### config.mk
export PLATFORM = asap7
export DESIGN_NAME = audio_i2s_tx_flat
export DESIGN_NICKNAME = d
export VERILOG_FILES = /design/src/rtl/audio_i2s_tx_pkg.sv /design/src/rtl/audio_i2s_tx_if.sv /design/src/rtl/audio_i2s_tx_sync_fifo.sv /design/src/rtl/audio_i2s_tx.sv /design/src/flat_wrapper.sv
export SDC_FILE = /design/constraint.sdc
export NUM_CORES = 1
export LEC_CHECK = 0
export BUFFER_PORTS_ARGS = -buffer_cell BUFx2_ASAP7_75t_R
export CORE_MARGIN = 1.5
export CORE_UTILIZATION = 30
export CORNER = TC
export CTS_BUF_LIST = BUFx2_ASAP7_75t_R BUFx4_ASAP7_75t_R BUFx8_ASAP7_75t_R
export DETAILED_ROUTE_END_ITERATION = 16
export PLACE_DENSITY_LB_ADDON = 0.08
export REMOVE_ABC_BUFFERS = 1
export SYNTH_ARGS = -nofsm -noshare
export SYNTH_HDL_FRONTEND = slang
export SYNTH_SLANG_ARGS = --single-unit
### constraint.sdc
# times in ps, capacitances in fF
create_clock -name clk -period 380 [get_ports clk]
set_input_delay 57 -clock clk [delete_from_list [all_inputs] [get_ports clk]]
set_output_delay 57 -clock clk [all_outputs]
set_load 0.5 [all_outputs]
### src/rtl/audio_i2s_tx_pkg.sv
// Shared I2S frame geometry and slot helpers for the audio transmit path.
// Latency: n/a (constants and pure functions only).
// Backpressure: n/a.
package audio_pkg;

    localparam int I2S_SLOT_BITS  = 32;
    localparam int I2S_FRAME_BITS = 64;

    // Slot index within a 64-bit stereo frame.
    typedef logic [$clog2(I2S_FRAME_BITS)-1:0] slot_t;

    // Word select leads the MSB by one BCLK, so the right channel window
    // opens on the last slot of the left word and closes one slot early.
    localparam slot_t LR_HIGH_FIRST = slot_t'(I2S_SLOT_BITS - 1);
    localparam slot_t LR_HIGH_LAST  = slot_t'(I2S_FRAME_BITS - 2);
    localparam slot_t SLOT_IDLE     = slot_t'(I2S_FRAME_BITS - 1);
    localparam slot_t SLOT_LEFT_MSB = slot_t'(0);

    function automatic logic lrclk_for_slot(input slot_t s);
        return (s >= LR_HIGH_FIRST) && (s <= LR_HIGH_LAST);
    endfunction

endpackage

### src/rtl/audio_i2s_tx_if.sv
// Sample input strobe plus the three-wire I2S output bundle.
// Latency: n/a (wires only).
// Backpressure: none; the producer strobes samples, the DAC side is free-running.
interface audio_i2s_tx_if #(
    parameter int DATA_WIDTH = 32
);
    logic signed [DATA_WIDTH-1:0] data_in;
    logic                         data_in_valid;
    logic                         i2s_bclk;
    logic                         i2s_lrclk;
    logic                         i2s_sdata;

    // Producer side: drives samples, observes the serial stream.
    modport master (
        output data_in,
        output data_in_valid,
        input  i2s_bclk,
        input  i2s_lrclk,
        input  i2s_sdata
    );

    // Transmitter side: consumes samples, drives the serial stream.
    modport slave (
        input  data_in,
        input  data_in_valid,
        output i2s_bclk,
        output i2s_lrclk,
        output i2s_sdata
    );
endinterface

### src/rtl/audio_i2s_tx_sync_fifo.sv
// Single-clock first-word-fall-through FIFO with registered occupancy.
// Latency: write visible on rd_data the cycle after; level updates the cycle after.
// Backpressure: writes while full are ignored unless a read happens in the same cycle.
module sync_fifo #(
    parameter int DATA_WIDTH = 32,
    parameter int FIFO_DEPTH = 8,
    localparam int AW = $clog2(FIFO_DEPTH),
    localparam int LW = AW + 1
) (
    input  logic                  clk,
    input  logic                  rst,
    input  logic                  wr_en,
    input  logic [DATA_WIDTH-1:0] wr_data,
    input  logic                  rd_en,
    output logic [DATA_WIDTH-1:0] rd_data,
    output logic                  full,
    output logic                  empty,
    output logic [LW-1:0]         level
);
    logic [DATA_WIDTH-1:0] mem [FIFO_DEPTH];
    logic [AW-1:0]         wr_ptr;
    logic [AW-1:0]         rd_ptr;
    logic                  do_wr;
    logic                  do_rd;

    assign full    = (level == LW'(FIFO_DEPTH));
    assign empty   = (level == '0);
    assign do_rd   = rd_en && !empty;
    // A pop frees the head slot in the same cycle, so a full FIFO can still
    // take a write when it is being read.
    assign do_wr   = wr_en && (!full || do_rd);
    assign rd_data = mem[rd_ptr];

    // Storage array; no reset needed since level gates every read.
    always_ff @(posedge clk) begin
        if (do_wr) begin
            mem[wr_ptr] <= wr_data;
        end
    end

    // Pointers and occupancy counter.
    always_ff @(posedge clk) begin
        if (rst) begin
            wr_ptr <= '0;
            rd_ptr <= '0;
            level  <= '0;
        end else begin
            if (do_wr) begin
                wr_ptr <= wr_ptr + AW'(1);
            end
            if (do_rd) begin
                rd_ptr <= rd_ptr + AW'(1);
            end
            case ({do_wr, do_rd})
                2'b10:   level <= level + LW'(1);
                2'b01:   level <= level - LW'(1);
                default: level <= level;
            endcase
        end
    end

endmodule

### src/rtl/audio_i2s_tx.sv
// Buffers mono samples and serialises them as identical left/right I2S words.
// Latency: sample-to-MSB up to one full frame (64 BCLKs) plus one cycle.
// Backpressure: none; full FIFO drops the sample (sticky overflow), empty frame sends zeros (sticky underflow).
module audio_i2s_tx
    import audio_pkg::*;
#(
    parameter int DATA_WIDTH = 32,
    parameter int OUT_WIDTH  = 24,
    parameter int BCLK_DIV   = 8,
    parameter int FIFO_DEPTH = 8,
    localparam int LW = $clog2(FIFO_DEPTH) + 1
) (
    input  logic           clk,
    input  logic           rst,
    audio_i2s_tx_if.slave  bus,
    input  logic           enable,
    input  logic           clear_flags,
    output logic [LW-1:0]  fifo_level,
    output logic           overflow,
    output logic           underflow
);
    localparam int DIVW = (BCLK_DIV > 2) ? $clog2(BCLK_DIV) : 1;
    localparam logic [DIVW-1:0] DIV_LAST = DIVW'(BCLK_DIV - 1);
    localparam logic [DIVW-1:0] DIV_HALF = DIVW'(BCLK_DIV / 2);
    localparam logic [5:0]      OUT_W6   = 6'(OUT_WIDTH);

    logic [DIVW-1:0]       div_cnt;
    logic [DIVW-1:0]       div_nxt;
    slot_t                 bit_cnt;
    slot_t                 slot_nxt;
    logic [OUT_WIDTH-1:0]  frame_reg;
    logic [OUT_WIDTH-1:0]  load_val;
    logic [OUT_WIDTH-1:0]  frame_src;
    logic [OUT_WIDTH-1:0]  frame_shifted;
    logic                  bclk_q;
    logic                  lrclk_q;
    logic                  sdata_q;
    logic                  tick;
    logic                  load;
    logic                  pop;
    logic                  in_word;
    logic                  sd_nxt;
    logic                  ovf_evt;
    logic                  unf_evt;

    logic [DATA_WIDTH-1:0] fifo_rd_data;
    logic                  fifo_full;
    logic                  fifo_empty;

    sync_fifo #(
        .DATA_WIDTH (DATA_WIDTH),
        .FIFO_DEPTH (FIFO_DEPTH)
    ) u_fifo (
        .clk     (clk),
        .rst     (rst),
        .wr_en   (bus.data_in_valid),
        .wr_data (bus.data_in),
        .rd_en   (pop),
        .rd_data (fifo_rd_data),
        .full    (fifo_full),
        .empty   (fifo_empty),
        .level   (fifo_level)
    );

    // One tick per BCLK period, on the last divider count.
    assign tick     = enable && (div_cnt == DIV_LAST);
    assign div_nxt  = tick ? '0 : div_cnt + DIVW'(1);
    assign slot_nxt = bit_cnt + slot_t'(1);

    // Entering slot 0 starts a new frame: take the FIFO head, or zeros if dry.
    assign load     = tick && (slot_nxt == SLOT_LEFT_MSB);
    assign pop      = load && !fifo_empty;
    assign load_val = fifo_empty ? '0 : fifo_rd_data[DATA_WIDTH-1 -: OUT_WIDTH];

    // The MSB goes out on the load tick itself, so select the incoming word then.
    assign frame_src     = load ? load_val : frame_reg;
    assign frame_shifted = frame_src << slot_nxt[4:0];
    assign in_word       = ({1'b0, slot_nxt[4:0]} < OUT_W6);
    assign sd_nxt        = in_word && frame_shifted[OUT_WIDTH-1];

    // A write on a pop cycle always fits, so only a full FIFO without a pop drops.
    assign ovf_evt = bus.data_in_valid && fifo_full && !pop;
    assign unf_evt = load && fifo_empty;

    // Truncated sample bits and unused shifter bits are intentionally discarded.
    logic unused_bits;
    assign unused_bits = ^{fifo_rd_data, frame_shifted};

    // Divider, slot counter and the registered I2S pins.
    always_ff @(posedge clk) begin
        if (rst || !enable) begin
            div_cnt <= '0;
            bit_cnt <= SLOT_IDLE;
            bclk_q  <= 1'b0;
            lrclk_q <= 1'b0;
            sdata_q <= 1'b0;
        end else begin
            div_cnt <= div_nxt;
            // BCLK mirrors the divider count it is leaving with, so the
            // tick edge is also the BCLK falling edge.
            bclk_q  <= (div_nxt >= DIV_HALF);
            if (tick) begin
                bit_cnt <= slot_nxt;
                lrclk_q <= lrclk_for_slot(slot_nxt);
                sdata_q <= sd_nxt;
            end
        end
    end

    // Frame register holds the word for both channel slots.
    always_ff @(posedge clk) begin
        if (rst) begin
            frame_reg <= '0;
        end else if (load) begin
            frame_reg <= load_val;
        end
    end

    // Sticky error flags; a new event in the same cycle beats a clear.
    always_ff @(posedge clk) begin
        if (rst) begin
            overflow  <= 1'b0;
            underflow <= 1'b0;
        end else begin
            if (ovf_evt) begin
                overflow <= 1'b1;
            end else if (clear_flags) begin
                overflow <= 1'b0;
            end
            if (unf_evt) begin
                underflow <= 1'b1;
            end else if (clear_flags) begin
                underflow <= 1'b0;
            end
        end
    end

    assign bus.i2s_bclk  = bclk_q;
    assign bus.i2s_lrclk = lrclk_q;
    assign bus.i2s_sdata = sdata_q;

endmodule

### src/flat_wrapper.sv
// flat-port wrapper written by rule: the top's interface ports become plain ports
module audio_i2s_tx_flat import audio_pkg::*;
#(
    parameter int DATA_WIDTH = 32,
    parameter int OUT_WIDTH  = 24,
    parameter int BCLK_DIV   = 8,
    parameter int FIFO_DEPTH = 8,
    localparam int LW = $clog2(FIFO_DEPTH) + 1
)
  (clk, rst, enable, clear_flags, fifo_level, overflow, underflow, bus_data_in, bus_data_in_valid, bus_i2s_bclk, bus_i2s_lrclk, bus_i2s_sdata);
  audio_i2s_tx_if #(.DATA_WIDTH(DATA_WIDTH)) bus_i ();
  input  logic clk;
  input  logic rst;
  input  logic enable;
  input  logic clear_flags;
  output logic [LW-1:0] fifo_level;
  output logic overflow;
  output logic underflow;
  input wire logic [$bits(bus_i.data_in)-1:0] bus_data_in;
  input wire logic [$bits(bus_i.data_in_valid)-1:0] bus_data_in_valid;
  output wire logic [$bits(bus_i.i2s_bclk)-1:0] bus_i2s_bclk;
  output wire logic [$bits(bus_i.i2s_lrclk)-1:0] bus_i2s_lrclk;
  output wire logic [$bits(bus_i.i2s_sdata)-1:0] bus_i2s_sdata;
  assign bus_i.data_in = bus_data_in;
  assign bus_i.data_in_valid = bus_data_in_valid;
  assign bus_i2s_bclk = bus_i.i2s_bclk;
  assign bus_i2s_lrclk = bus_i.i2s_lrclk;
  assign bus_i2s_sdata = bus_i.i2s_sdata;
  audio_i2s_tx #(.DATA_WIDTH(DATA_WIDTH), .OUT_WIDTH(OUT_WIDTH), .BCLK_DIV(BCLK_DIV), .FIFO_DEPTH(FIFO_DEPTH)) u_core (.clk(clk), .rst(rst), .bus(bus_i), .enable(enable), .clear_flags(clear_flags), .fifo_level(fifo_level), .overflow(overflow), .underflow(underflow));
endmodule
==> results of run 1 <==
-- cell families after synthesis --
logic type / Yosys count
AND/OR/NAND/NOR: 463
AO/OA/AOI/OAI: 357
flip-flops: 242
buffers and inverters: 179
XOR/XNOR: 11
adder cells (fa/ha/maj): 1
-- how the worst min path moves through the flow --
| stage | slack [ps] | start | end |
|---|---|---|---|
| 6_report | 9 | bus_data_in[8] | u_core.u_fifo.mem[7][8]$_DFFE_PP_ |
| 5_1_grt | 4 | bus_data_in[8] | u_core.u_fifo.mem[1][8]$_DFFE_PP_ |
| 4_1_cts | 4 | bus_data_in[8] | u_core.u_fifo.mem[7][8]$_DFFE_PP_ |
| 3_5_place_dp | 68 | u_core.overflow$_SDFFE_PP0P_ | u_core.overflow$_SDFFE_PP0P_ |
| 3_3_place_gp | 69 | u_core.overflow$_SDFFE_PP0P_ | u_core.overflow$_SDFFE_PP0P_ |
| 2_1_floorplan | 54 | rst | u_core.frame_reg[1]$_SDFF_PP0_ |
-- power groups by stage --
stage,sequential (uW),clock (uW),combinational [uW]
4_1_cts,1220,708,490
5_1_grt,1230,734,516
3_3_place_gp,1240,0,485
6_report,1220,690,486
2_1_floorplan,1230,0,428
3_5_place_dp,1240,0,486
-- cell usage in the layout, fill, tap and decap left out, types with 2 or more instances in the layout --
cell type,instances
AO21x2_ASAP7_75t_R,149
OA211x2_ASAP7_75t_R,75
OR4x1_ASAP7_75t_R,16
NAND2x1_ASAP7_75t_R,124
AO221x1_ASAP7_75t_R,2
BUFx3_ASAP7_75t_R,49
AND3x4_ASAP7_75t_R,5
AND2x2_ASAP7_75t_R,35
BUFx2_ASAP7_75t_R,50
OA21x2_ASAP7_75t_R,12
AND3x1_ASAP7_75t_R,10
AO32x1_ASAP7_75t_R,3
OAI21x1_ASAP7_75t_R,14
AO21x1_ASAP7_75t_R,78
AO33x2_ASAP7_75t_R,9
AND4x2_ASAP7_75t_R,2
NOR2x1_ASAP7_75t_R,223
BUFx10_ASAP7_75t_R,3
AOI21x1_ASAP7_75t_R,10
AO22x1_ASAP7_75t_R,2
AND4x1_ASAP7_75t_R,7
BUFx8_ASAP7_75t_R,43
NOR2x2_ASAP7_75t_R,2
XOR2x2_ASAP7_75t_R,3
BUFx6f_ASAP7_75t_R,25
DFFHQNx1_ASAP7_75t_R,241
XNOR2x2_ASAP7_75t_R,8
INVx1_ASAP7_75t_R,94
OR3x1_ASAP7_75t_R,25
OR2x2_ASAP7_75t_R,9
AND2x4_ASAP7_75t_R,3
-- what timing repair did --
action                                  in CTS  in global routing
endpoints found under the hold margin        1                  0
pin swaps                                    0                  3
resized for setup                            1                  3
hold buffers                                 1                  0
endpoints found under the setup margin       1                 63
-- area by class of cell --
cell class / count / area (um2) / area share
Clock inverter: 1 / 0.0583 / 0.000321
Clock buffer: 55 / 8.40 / 0.0463
Sequential cell: 242 / 70.6 / 0.389
Inverter: 95 / 4.18 / 0.0231
Multi-Input combinational cell: 832 / 81.4 / 0.448
Tap cell: 172 / 5.02 / 0.0276
Timing Repair Buffer: 117 / 11.9 / 0.0654
-- through the flow --
| step | TNS (ps) | total power [uW] |
|---|---|---|
| 2_1_floorplan | -43744 | 1660 |
| 3_3_place_gp | 0 | 1730 |
| 3_5_place_dp | 0 | 1730 |
| 4_1_cts | 0 | 2420 |
| 5_1_grt | -9.59 | 2480 |
| 6_report | 0 | 2390 |
-- layer usage --
metal  routed length (um)  GRT usage  vias to the layer above  part of all wire
M1                      -          -                     4305                 -
M2                   1800      0.161                     5813              0.48
M3                   1670      0.119                      236              0.45
M4                    164     0.0156                       71             0.044
M5                     81     0.0135                        0             0.022
M6                      0          0                        0                 0
M7                      0          0                        -                 0
==> impl_summary.txt, run 1 <==
----------------------------------------------------
[Synthesis]
  Most frequent cell after synthesis ... DFFHQNx1_ASAP7_75t_R
  XOR/XNOR Fraction of Synth Area ... 0.0107
  Post-synthesis share of cell area spent on and, or, nand and nor gates ... 0.254
  Fraction of registers with async set or reset after synthesis ... 0
  Synthesized area per cell ... around 0.13 um2
  Cell area after synthesis ... 164 um2
  Adder-cell share of the synthesized area ... 0.00124
  Largest cells by area after synthesis ... DFFHQNx1_ASAP7_75t_R, NOR2x1_ASAP7_75t_R, AO21x2_ASAP7_75t_R, NAND2x1_ASAP7_75t_R, OA211x2_ASAP7_75t_R
  Warnings from Yosys ... 1
  Post-synth top area share ... 0.429
  Flip-flop and latch count after synthesis ... 242
  Largest family of logic cells by synthesized area ... simple AND/OR/NAND/NOR gates
  Compound-Gate Fraction of Synth Area ... 0.229
  Sequential fraction of the synthesis area ... 0.429
  Post-synth cell types ... 36
  Top_reg_cell synth ... DFFHQNx1_ASAP7_75t_R
  Most area-hungry cell type in the Yosys netlist ... DFFHQNx1_ASAP7_75t_R
  Post-synthesis cell count ... 1,253
  Most instantiated cells after synthesis ... DFFHQNx1_ASAP7_75t_R, NOR2x1_ASAP7_75t_R, AO21x2_ASAP7_75t_R

[Worst setup path]
  Worst path buffer plus inverter count ... 1
  Critical R2R Launch ... u_core.bit_cnt[3]$_SDFFE_PP1P_
  Critical path destination ... u_core.bus.i2s_sdata$_SDFFE_PP0P_
  Worst R2R Path Depth ... 10
  Cells traversed along the worst timing path ... OR4x1 -> OR3x1 -> NOR2x2 -> BUFx10 -> NOR2x1 -> AO21x1 -> OA211x2 -> OR4x1 -> AO31x2 -> AO221x1
  Setup Crit Path Kind ... reg -> reg
  Critical path arrival ... 455 ps
  Cell family with the largest share of critical-path delay ... simple AND/OR/NAND/NOR gates
  Setup slack of the most critical reg-to-reg path ... about 1.1 ps
  Critical-path cell with the highest stage delay ... DFFHQNx1_ASAP7_75t_R
  Top fanout value on the critical path ... 35
  Crit path launch ... u_core.bit_cnt[3]$_SDFFE_PP1P_
  Critical Path Most Common Cell ... OR4x1_ASAP7_75t_R
  Number of gates on the worst path with buffers counted ... 10
  Endpoint kind of the worst setup timing path ... register
  Kind of launch point of the worst setup path ... register
  Worst reg2reg endpoint ... u_core.bus.i2s_sdata$_SDFFE_PP0P_
  Critical Path RT ... 456 ps
  Worst stage delay on the critical path ... approximately 55 ps

[Global routing]
  Pin count of the biggest net entering global routing ... 36
  First-pass GRT wire length ... 5550 um
  Total routing resource utilization after global routing ... 0.0634
  Final global-route overflow total ... 0
  Number of global-route vias before repair ... 9,572

[Pwr]
  Register share of total power ... 0.509
  Part of the total power dissipated in the clock network ... 0.288
  Internal power component ... between 1500 and 2000 uW
  Proportion of total power due to net switching ... 0.248
  Largest voltage drop on the vdd net ... 2.44 mV
  Combinational Power Share ... 0.203
  Power density over the cells ... 13,200 nW/um2
  P_leak ... approximately 0.17 uW
  Switching power ... slightly below 600 uW

[Run]
  Count of maximum capacitance violations ... 0

[Die]
  Std cell rows ... 86
  Die span in x ... 26.4 um
  Effective utilization at floorplan ... 0.303
  Die area ... 697 um2
  Area of the core ... 543 um2
  Vertical extent of the die ... 26.4 um
  Total I/O pin count ... 46

[Worst hold path]
  Hold Crit Depth ... 2
  Class of the tightest hold or removal check ... in -> reg

[Timing]
  RSZ-0062 raised after global routing ... true
  WHS ... 9.42 ps
  Worst clock skew ... 4.71 ps
  Final setup violation count ... 0
  Slew HR ... 0.726
  Final period demand of the worst path ... 379 ps
  Hold violation count in the final report ... 0
  Actual transition at the worst max-transition pin ... between 80 and 90 ps
  Fin worst setup slack ... 1.11 ps
  Maximum clock rate ... about 2600 MHz
  Final slew viol count ... 0
  Final clock period utilization by the worst path ... 0.997

[CTS]
  Clk buf depth ... 3
  Number of setup buffers added after CTS ... 0
  CTS root buffer ... BUFx8_ASAP7_75t_R
  Number of buffers created by CTS ... 34
  Number of levels the H-tree was split into ... 2
  Clock latency of the later-clocked register in the worst-skew pair ... roughly 82 ps
  Clk sinks ... 242
  Post-CTS clock slew at the launch and capture registers of the worst setup and hold paths ... 14 ps
  TritonCTS clock tree ... built

[Layout]
  Final design instance area without fill ... 182 um2
  Fillers ... 2,593
  Number of antenna cells inserted ... 0
  Max reg flops ... 192
  Final cell count without fillers ... 1,514
  Area growth from synthesis to layout ... 10.4%
  Ratio of cells with drive above 1 in the final layout ... 0.364
  Nets ... 1,360
  Core occupancy in the finished layout ... 0.334

[Placement]
  Inst Count DP ... 1,457
  Routability congestion estimate ... about 0.54
  Port Buffers ... 37
  Setup slack at placement ... 3.33 ps
  DP Wirelength ... 2460 um
  Post-detailed-placement cell area ... between 150 and 200 um2

[Route]
  Via count ... 10,400
  Routed Wire Length ... 3710 um
  Post-detailed-route DRC marker count ... 0
  Via-per-instance ratio ... 6.89
  Post-route antenna net violation count ... 0
  Detailed-routing iteration count for the pre-antenna-repair pass ... 4
  DRC violation total after the first TritonRoute iteration ... 223
  Routed length per instance ... 2.45 um

[Status]
  Result of the run ... completed

----------------------------------------------------
Power figures use the tool's default switching activity.
==> inputs of run 2 (changes only) <==
--- a/config.mk
+++ b/config.mk
@@ -5,12 +5,14 @@
 export SDC_FILE = /design/constraint.sdc
 export NUM_CORES = 1
 export LEC_CHECK = 0
-export BUFFER_PORTS_ARGS = -buffer_cell BUFx2_ASAP7_75t_R
+export ABC_AREA = 1
 export CORE_MARGIN = 1.5
 export CORE_UTILIZATION = 30
 export CORNER = TC
 export CTS_BUF_LIST = BUFx2_ASAP7_75t_R BUFx4_ASAP7_75t_R BUFx8_ASAP7_75t_R
 export DETAILED_ROUTE_END_ITERATION = 16
+export DONT_BUFFER_PORTS = 1
+export HOLD_SLACK_MARGIN = 8.0
 export PLACE_DENSITY_LB_ADDON = 0.08
 export REMOVE_ABC_BUFFERS = 1
 export SYNTH_ARGS = -nofsm -noshare
==> impl_summary.txt, run 2 <==
----------------------------------------------------
[Status]
  Result of the run ... completed

[Route]
  Post-detailed-route DRC marker count ... 0
  Post-route antenna net violation count ... 0
  Routed Wire Length ... between 3000 and 4000 um
  Via-per-instance ratio ... ~7
  Via count ... 11,100
  Routed length per instance ... approximately 2.5 um
  DRC violation total after the first TritonRoute iteration ... roughly 150
  Detailed-routing iteration count for the pre-antenna-repair pass ... 4

[Timing]
  Final clock period utilization by the worst path ... 0.964
  Actual transition at the worst max-transition pin ... 182 ps
  Final setup violation count ... 0
  WHS ... around 13 ps
  Maximum clock rate ... 2730 MHz
  RSZ-0062 raised after global routing ... false
  Worst clock skew ... 5.19 ps
  Hold violation count in the final report ... 0
  Final period demand of the worst path ... around 370 ps
  Slew HR ... 0.432
  Final slew viol count ... 0

[Synthesis]
  Largest family of logic cells by synthesized area ... compound AO/OA/AOI/OAI gates
  Fraction of registers with async set or reset after synthesis ... 0
  Most frequent cell after synthesis ... DFFHQNx1_ASAP7_75t_R
  Cell area after synthesis ... between 150 and 200 um2
  Sequential fraction of the synthesis area ... 0.418
  Flip-flop and latch count after synthesis ... 242
  Post-synthesis share of cell area spent on and, or, nand and nor gates ... 0.201
  Post-synth cell types ... 29
  Synthesized area per cell ... 0.128 um2
  Adder-cell share of the synthesized area ... 0.00121
  Post-synth top area share ... 0.418
  Compound-Gate Fraction of Synth Area ... 0.302
  Most instantiated cells after synthesis ... DFFHQNx1_ASAP7_75t_R, NAND2x1_ASAP7_75t_R, OA21x2_ASAP7_75t_R
  Largest cells by area after synthesis ... DFFHQNx1_ASAP7_75t_R, OA21x2_ASAP7_75t_R, NAND2x1_ASAP7_75t_R, AO21x1_ASAP7_75t_R, AOI21x1_ASAP7_75t_R
  Warnings from Yosys ... 1
  XOR/XNOR Fraction of Synth Area ... 0.00475
  Most area-hungry cell type in the Yosys netlist ... DFFHQNx1_ASAP7_75t_R
  Post-synthesis cell count ... 1,317
  Top_reg_cell synth ... DFFHQNx1_ASAP7_75t_R

[CTS]
  TritonCTS clock tree ... built
  Clock latency of the later-clocked register in the worst-skew pair ... 82 ps
  Clk buf depth ... 3
  Number of levels the H-tree was split into ... 2
  CTS root buffer ... BUFx8_ASAP7_75t_R
  Clk sinks ... 242
  Post-CTS clock slew at the launch and capture registers of the worst setup and hold paths ... about 14 ps
  Number of buffers created by CTS ... 34

[Run]
  Count of maximum capacitance violations ... 0

[Worst setup path]
  Setup Crit Path Kind ... reg -> reg
  Critical-path cell with the highest stage delay ... OR3x2_ASAP7_75t_R
  Kind of launch point of the worst setup path ... register
  Cells traversed along the worst timing path ... NOR2x1 -> NAND2x2 -> NOR3x2 -> NAND2x2 -> AND3x4 -> NOR2x2 -> NAND2x1 -> OR3x2 -> BUFx3 -> NAND2x1 -> OA21x2 -> BUFx2
  Top fanout value on the critical path ... 10
  Endpoint kind of the worst setup timing path ... register
  Critical path arrival ... 436 ps
  Worst stage delay on the critical path ... 61 ps
  Critical Path RT ... between 400 and 500 ps

[Layout]
  Area growth from synthesis to layout ... 10.6%
  Fillers ... 2,727
  Ratio of cells with drive above 1 in the final layout ... 0.295
  Most common cell after layout, fill and taps aside ... DFFHQNx1_ASAP7_75t_R
  Multi-input gate area in the final layout ... 86.1 um2
  Commonest non-fill, non-tap cells in the layout ... DFFHQNx1_ASAP7_75t_R, NAND2x1_ASAP7_75t_R, OA21x2_ASAP7_75t_R
  Max reg flops ... 192
  Nets ... 1,433
  Core occupancy in the finished layout ... 0.336
  Area taken by flip-flops and latches ... approximately 71 um2
  Final design instance area without fill ... between 150 and 200 um2
  Number of antenna cells inserted ... 0

[Placement]
  Port Buffers ... 0
  Post-detailed-placement cell area ... 173 um2
  Routability congestion estimate ... 0.536
  DP Wirelength ... around 2400 um

[Global routing]
  Number of global-route vias before repair ... between 10,000 and 15,000
  Final global-route overflow total ... 0
  Total routing resource utilization after global routing ... 0.0668
  Pin count of the biggest net entering global routing ... 40
  First-pass GRT wire length ... 5880 um

[Die]
  Total I/O pin count ... 46
  Std cell rows ... 87
  Vertical extent of the die ... about 27 um
  Area of the core ... 557 um2
  Die span in x ... approximately 27 um
  Die area ... 715 um2
  Effective utilization at floorplan ... 0.303

[Pwr]
  Power after layout ... 2040 uW
  P_leak ... 0.177 uW
  Largest voltage drop on the vdd net ... 2.03 mV
  Power density over the cells ... 10,900 nW/um2

[Worst hold path]
  Class of the tightest hold or removal check ... in -> reg

----------------------------------------------------
-- run 2: changes by cell type after synthesis, moves of 59 or more --
cell,before,now
NOR2x1_ASAP7_75t_R,223,103
AO21x2_ASAP7_75t_R,149,0
NAND2x1_ASAP7_75t_R,124,203
OA21x2_ASAP7_75t_R,12,188
OA211x2_ASAP7_75t_R,75,0
AO21x1_ASAP7_75t_R,78,149
OAI21x1_ASAP7_75t_R,14,73
AOI21x1_ASAP7_75t_R,10,83
-- run 2: worst paths after layout --
kind	slack, ps	end	depth (start not counted)	start
max	14	u_core.u_fifo.mem[0][10]$_DFFE_PP_	12	u_core.bit_cnt[3]$_SDFFE_PP1P_
max reg2reg	14	u_core.u_fifo.mem[0][10]$_DFFE_PP_	12	u_core.bit_cnt[3]$_SDFFE_PP1P_
min	13	u_core.u_fifo.mem[0][22]$_DFFE_PP_	2	bus_data_in[22]
min reg2reg	65	u_core.u_fifo.mem[3][23]$_DFFE_PP_	2	u_core.u_fifo.mem[3][23]$_DFFE_PP_
-- run 2: cell type report --
type,count,share of cell area
Multi-Input combinational cell,877,0.461
Clock buffer,52,0.0443
Sequential cell,242,0.378
Timing Repair Buffer,127,0.0623
Tap cell,174,0.0271
Clock inverter,2,0.000702
Inverter,113,0.0268
-- run 2: cell families (layout without fill, tap and decap cells) --
family	Yosys count	count (layout)
DFF	242	242
AOI/OAI and AO/OA	497	497
xor gates and xnor gates	5	5
and+or+nand+nor	374	374
adders and majority gates	1	1
buffers and inverters	198	294
-- run 2: where the power goes --
group	internal (uW)	switching, uW	total [uW]
registers	933	70.0	1000
clock network	412	283	694
logic	198	141	339
-- run 2: per-stage QoR --
step                setup TNS [ps]  setup slack [ps]  std cells
floorplan                   -37800              -772       1232
global placement                 0              18.1       1459
detailed placement               0              19.2       1459
CTS                              0              8.31       1584
global route                     0             0.477       1587
finish                           0              13.7       1587
-- run 2: timing repair --
| action | CTS | global route |
|---|---|---|
| gates resized for setup | 0 | 5 |
| hold endpoints to repair | 174 | 4 |
| setup buffers | 0 | 1 |
| hold buffers | 71 | 2 |
| endpoints found under the setup margin | 0 | 5 |
-- run 2: routing by layer --
| metal | vias up | track usage | wire length, um |
|---|---|---|---|
| M3 | 298 | 0.125 | 1750 |
| M7 | - | 0 | 0 |
| M1 | 4461 | - | - |
| M5 | 0 | 0.0127 | 78 |
| M4 | 67 | 0.0165 | 187 |
| M2 | 6253 | 0.171 | 1890 |
| M6 | 0 | 0 | 0 |
-- run 2: worst max-delay path, delay by kind of cell (launching register included) --
kind | cells | cell delay [ps]
buffers and inverters | 2 | 58
AND/OR/NAND/NOR | 9 | 210
AO/OA/AOI/OAI | 1 | 22
flip-flops | 1 | 56
==> inputs of run 3 (changes only) <==
--- a/config.mk
+++ b/config.mk
@@ -6,6 +6,8 @@
 export NUM_CORES = 1
 export LEC_CHECK = 0
 export ABC_AREA = 1
+export CELL_PAD_IN_SITES_DETAIL_PLACEMENT = 1
+export CELL_PAD_IN_SITES_GLOBAL_PLACEMENT = 1
 export CORE_MARGIN = 1.5
 export CORE_UTILIZATION = 30
 export CORNER = TC
@@ -15,6 +17,8 @@
 export HOLD_SLACK_MARGIN = 8.0
 export PLACE_DENSITY_LB_ADDON = 0.08
 export REMOVE_ABC_BUFFERS = 1
+export SETUP_SLACK_MARGIN = 10.0
+export SLEW_MARGIN = 20
 export SYNTH_ARGS = -nofsm -noshare
 export SYNTH_HDL_FRONTEND = slang
 export SYNTH_SLANG_ARGS = --single-unit
==> impl_summary.txt, run 3 (synthesis results as in run 2) <==
----------------------------------------------------
[Layout]
  Area growth from synthesis to layout ... 10.3%
  Commonest non-fill, non-tap cells in the layout ... DFFHQNx1_ASAP7_75t_R, NAND2x1_ASAP7_75t_R, OA21x2_ASAP7_75t_R
  Max reg flops ... 192
  Number of antenna cells inserted ... 0
  Final cell count without fillers ... roughly 1,600
  Nets ... 1,422
  Final design instance area without fill ... between 150 and 200 um2
  Fillers ... 3,044
  Most common cell after layout, fill and taps aside ... DFFHQNx1_ASAP7_75t_R
  Ratio of cells with drive above 1 in the final layout ... 0.290

[Timing]
  Actual transition at the worst max-transition pin ... between 100 and 150 ps
  Worst clock skew ... 4.58 ps
  Final setup violation count ... 0
  Hold violation count in the final report ... 0
  RSZ-0062 raised after global routing ... true
  Final slew viol count ... 0
  Maximum clock rate ... 2790 MHz
  Slew HR ... 0.615
  Final clock period utilization by the worst path ... 0.942
  Final period demand of the worst path ... 358 ps

[Pwr]
  Combinational Power Share ... 0.164
  Largest voltage drop on the vdd net ... 2.49 mV
  Internal power component ... about 1500 uW
  Proportion of total power due to net switching ... 0.243
  P_leak ... 0.177 uW
  Register share of total power ... 0.493
  Switching power ... 494 uW
  Power density over the cells ... 10,900 nW/um2
  Part of the total power dissipated in the clock network ... 0.343

[Worst setup path]
  Worst stage delay on the critical path ... 59 ps
  Critical Path RT ... between 400 and 500 ps
  Critical-path cell with the highest stage delay ... DFFHQNx1_ASAP7_75t_R
  Critical path arrival ... between 400 and 500 ps
  Endpoint kind of the worst setup timing path ... register
  Cells traversed along the worst timing path ... OR3x2 -> NOR2x2 -> NAND2x2 -> AND3x4 -> OR3x2 -> OR3x1 -> BUFx10 -> NAND2x1 -> OA21x2 -> BUFx2
  Critical R2R Launch ... u_core.div_cnt[1]$_SDFF_PP0_
  Top fanout value on the critical path ... 22
  Crit path launch ... u_core.div_cnt[1]$_SDFF_PP0_
  Critical Path Most Common Cell ... OR3x2_ASAP7_75t_R
  Setup Crit Path Kind ... reg -> reg
  Kind of launch point of the worst setup path ... register

[Route]
  M2 routed wirelength after detailed routing ... just under 2000 um
  Routed Wire Length ... 4010 um
  Routed wl M3 ... 1810 um
  Via-per-instance ratio ... between 7 and 8
  Post-route antenna net violation count ... 0
  Routed length per instance ... 2.54 um
  Detailed-routing iteration count for the pre-antenna-repair pass ... 3
  Post-detailed-route DRC marker count ... 0
  Routed wl M4 ... 188 um
  Via count ... 11,100
  DRC violation total after the first TritonRoute iteration ... 147

[CTS]
  Number of levels the H-tree was split into ... 2
  Clk sinks ... about 240
  Post-CTS clock slew at the launch and capture registers of the worst setup and hold paths ... 15 ps
  Clock latency of the later-clocked register in the worst-skew pair ... between 80 and 90 ps
  CTS root buffer ... BUFx8_ASAP7_75t_R
  Clk buf depth ... 3
  Number of buffers created by CTS ... 35
  TritonCTS clock tree ... built

[Global routing]
  Pin count of the biggest net entering global routing ... 40
  Total routing resource utilization after global routing ... 0.0690
  First-pass GRT wire length ... 6100 um
  Final global-route overflow total ... 0
  Number of global-route vias before repair ... 10,600

[Placement]
  Post-detailed-placement cell area ... ~170 um2
  Inst Count DP ... between 1,000 and 1,500
  Port Buffers ... 0
  DP Wirelength ... 2540 um
  Routability congestion estimate ... 0.540

[Die]
  Total I/O pin count ... 46
  Std cell rows ... 87
  Die span in x ... 26.7 um
  Area of the core ... 557 um2
  Die area ... 715 um2
  Effective utilization at floorplan ... 0.303
  Vertical extent of the die ... around 27 um

[Run]
  Count of maximum capacitance violations ... 0

[Status]
  Result of the run ... completed

[Worst hold path]
  Hold_sp ... rst
  Class of the tightest hold or removal check ... in -> reg

----------------------------------------------------
[run 3: changes by cell type in the layout (fill, tap and decap cells not counted)]
cell	before	now
OR3x1_ASAP7_75t_R	11	12
INVx3_ASAP7_75t_R	2	1
OR3x2_ASAP7_75t_R	4	3
BUFx4f_ASAP7_75t_R	1	0
BUFx2_ASAP7_75t_R	81	71
BUFx8_ASAP7_75t_R	44	43
BUFx6f_ASAP7_75t_R	21	25
[run 3: worst max-delay path: cells and delay by family, from the launching register on]
| kind | cells | cell delay (ps) |
|---|---|---|
| AO/OA/AOI/OAI | 1 | 22 |
| buffers and inverters | 2 | 49 |
| flip-flops | 1 | 59 |
| AND/OR/NAND/NOR | 7 | 206 |
[run 3: worst paths after layout]
path,cells after the start,slack (ps),endpoint
max,10,22,u_core.u_fifo.mem[3][21]$_DFFE_PP_
min,2,13,u_core.frame_reg[5]$_SDFF_PP0_
max reg2reg,10,22,u_core.u_fifo.mem[3][21]$_DFFE_PP_
min reg2reg,2,65,u_core.u_fifo.mem[7][13]$_DFFE_PP_
[run 3: what timing repair did]
item / in CTS / in global routing
setup buffers: 0 / 4
gates resized for setup: 2 / 8
pin swaps: 0 / 4
hold endpoints to repair: 171 / 1
gates cloned: 0 / 0
hold buffers: 57 / 1
endpoints found under the setup margin: 5 / 52
[run 3: per-layer routing]
layer,track usage,up-vias,part of all wire
M5,0.0156,0,0.022
M4,0.0142,75,0.047
M2,0.176,6316,0.48
M1,-,4441,-
M6,0,0,0
M7,0,-,0
M3,0.131,270,0.45
[run 3: cell type report]
class	count	area (um2)	area share
Inverter	113	5.00	0.0268
Clock buffer	56	8.47	0.0455
Multi-Input combinational cell	877	86.1	0.462
Tap cell	174	5.07	0.0272
Timing Repair Buffer	115	11.0	0.0591
Sequential cell	242	70.6	0.379
Clock inverter	1	0.0583	0.000313
[run 3: per-stage QoR]
stage	total power (uW)	setup TNS, ps	utilization	setup WS, ps	hold WS [ps]
5_1_grt	2110	0	0.335	7.13	8.13
4_1_cts	2060	0	0.333	14.3	8.26
6_report	2040	0	0.335	22.2	13.4
2_1_floorplan	1300	-37800	-	-772	51.7
3_3_place_gp	1330	0	0.311	7.61	57.8
3_5_place_dp	1340	0	0.311	5.94	58.1
[run 3: power by group through the flow]
stage | combinational (uW) | sequential [uW] | clock (uW)
3_5_place_dp | 311 | 1030 | 0
2_1_floorplan | 283 | 1020 | 0
5_1_grt | 355 | 1010 | 748
6_report | 334 | 1000 | 698
3_3_place_gp | 309 | 1030 | 0
4_1_cts | 336 | 1000 | 718
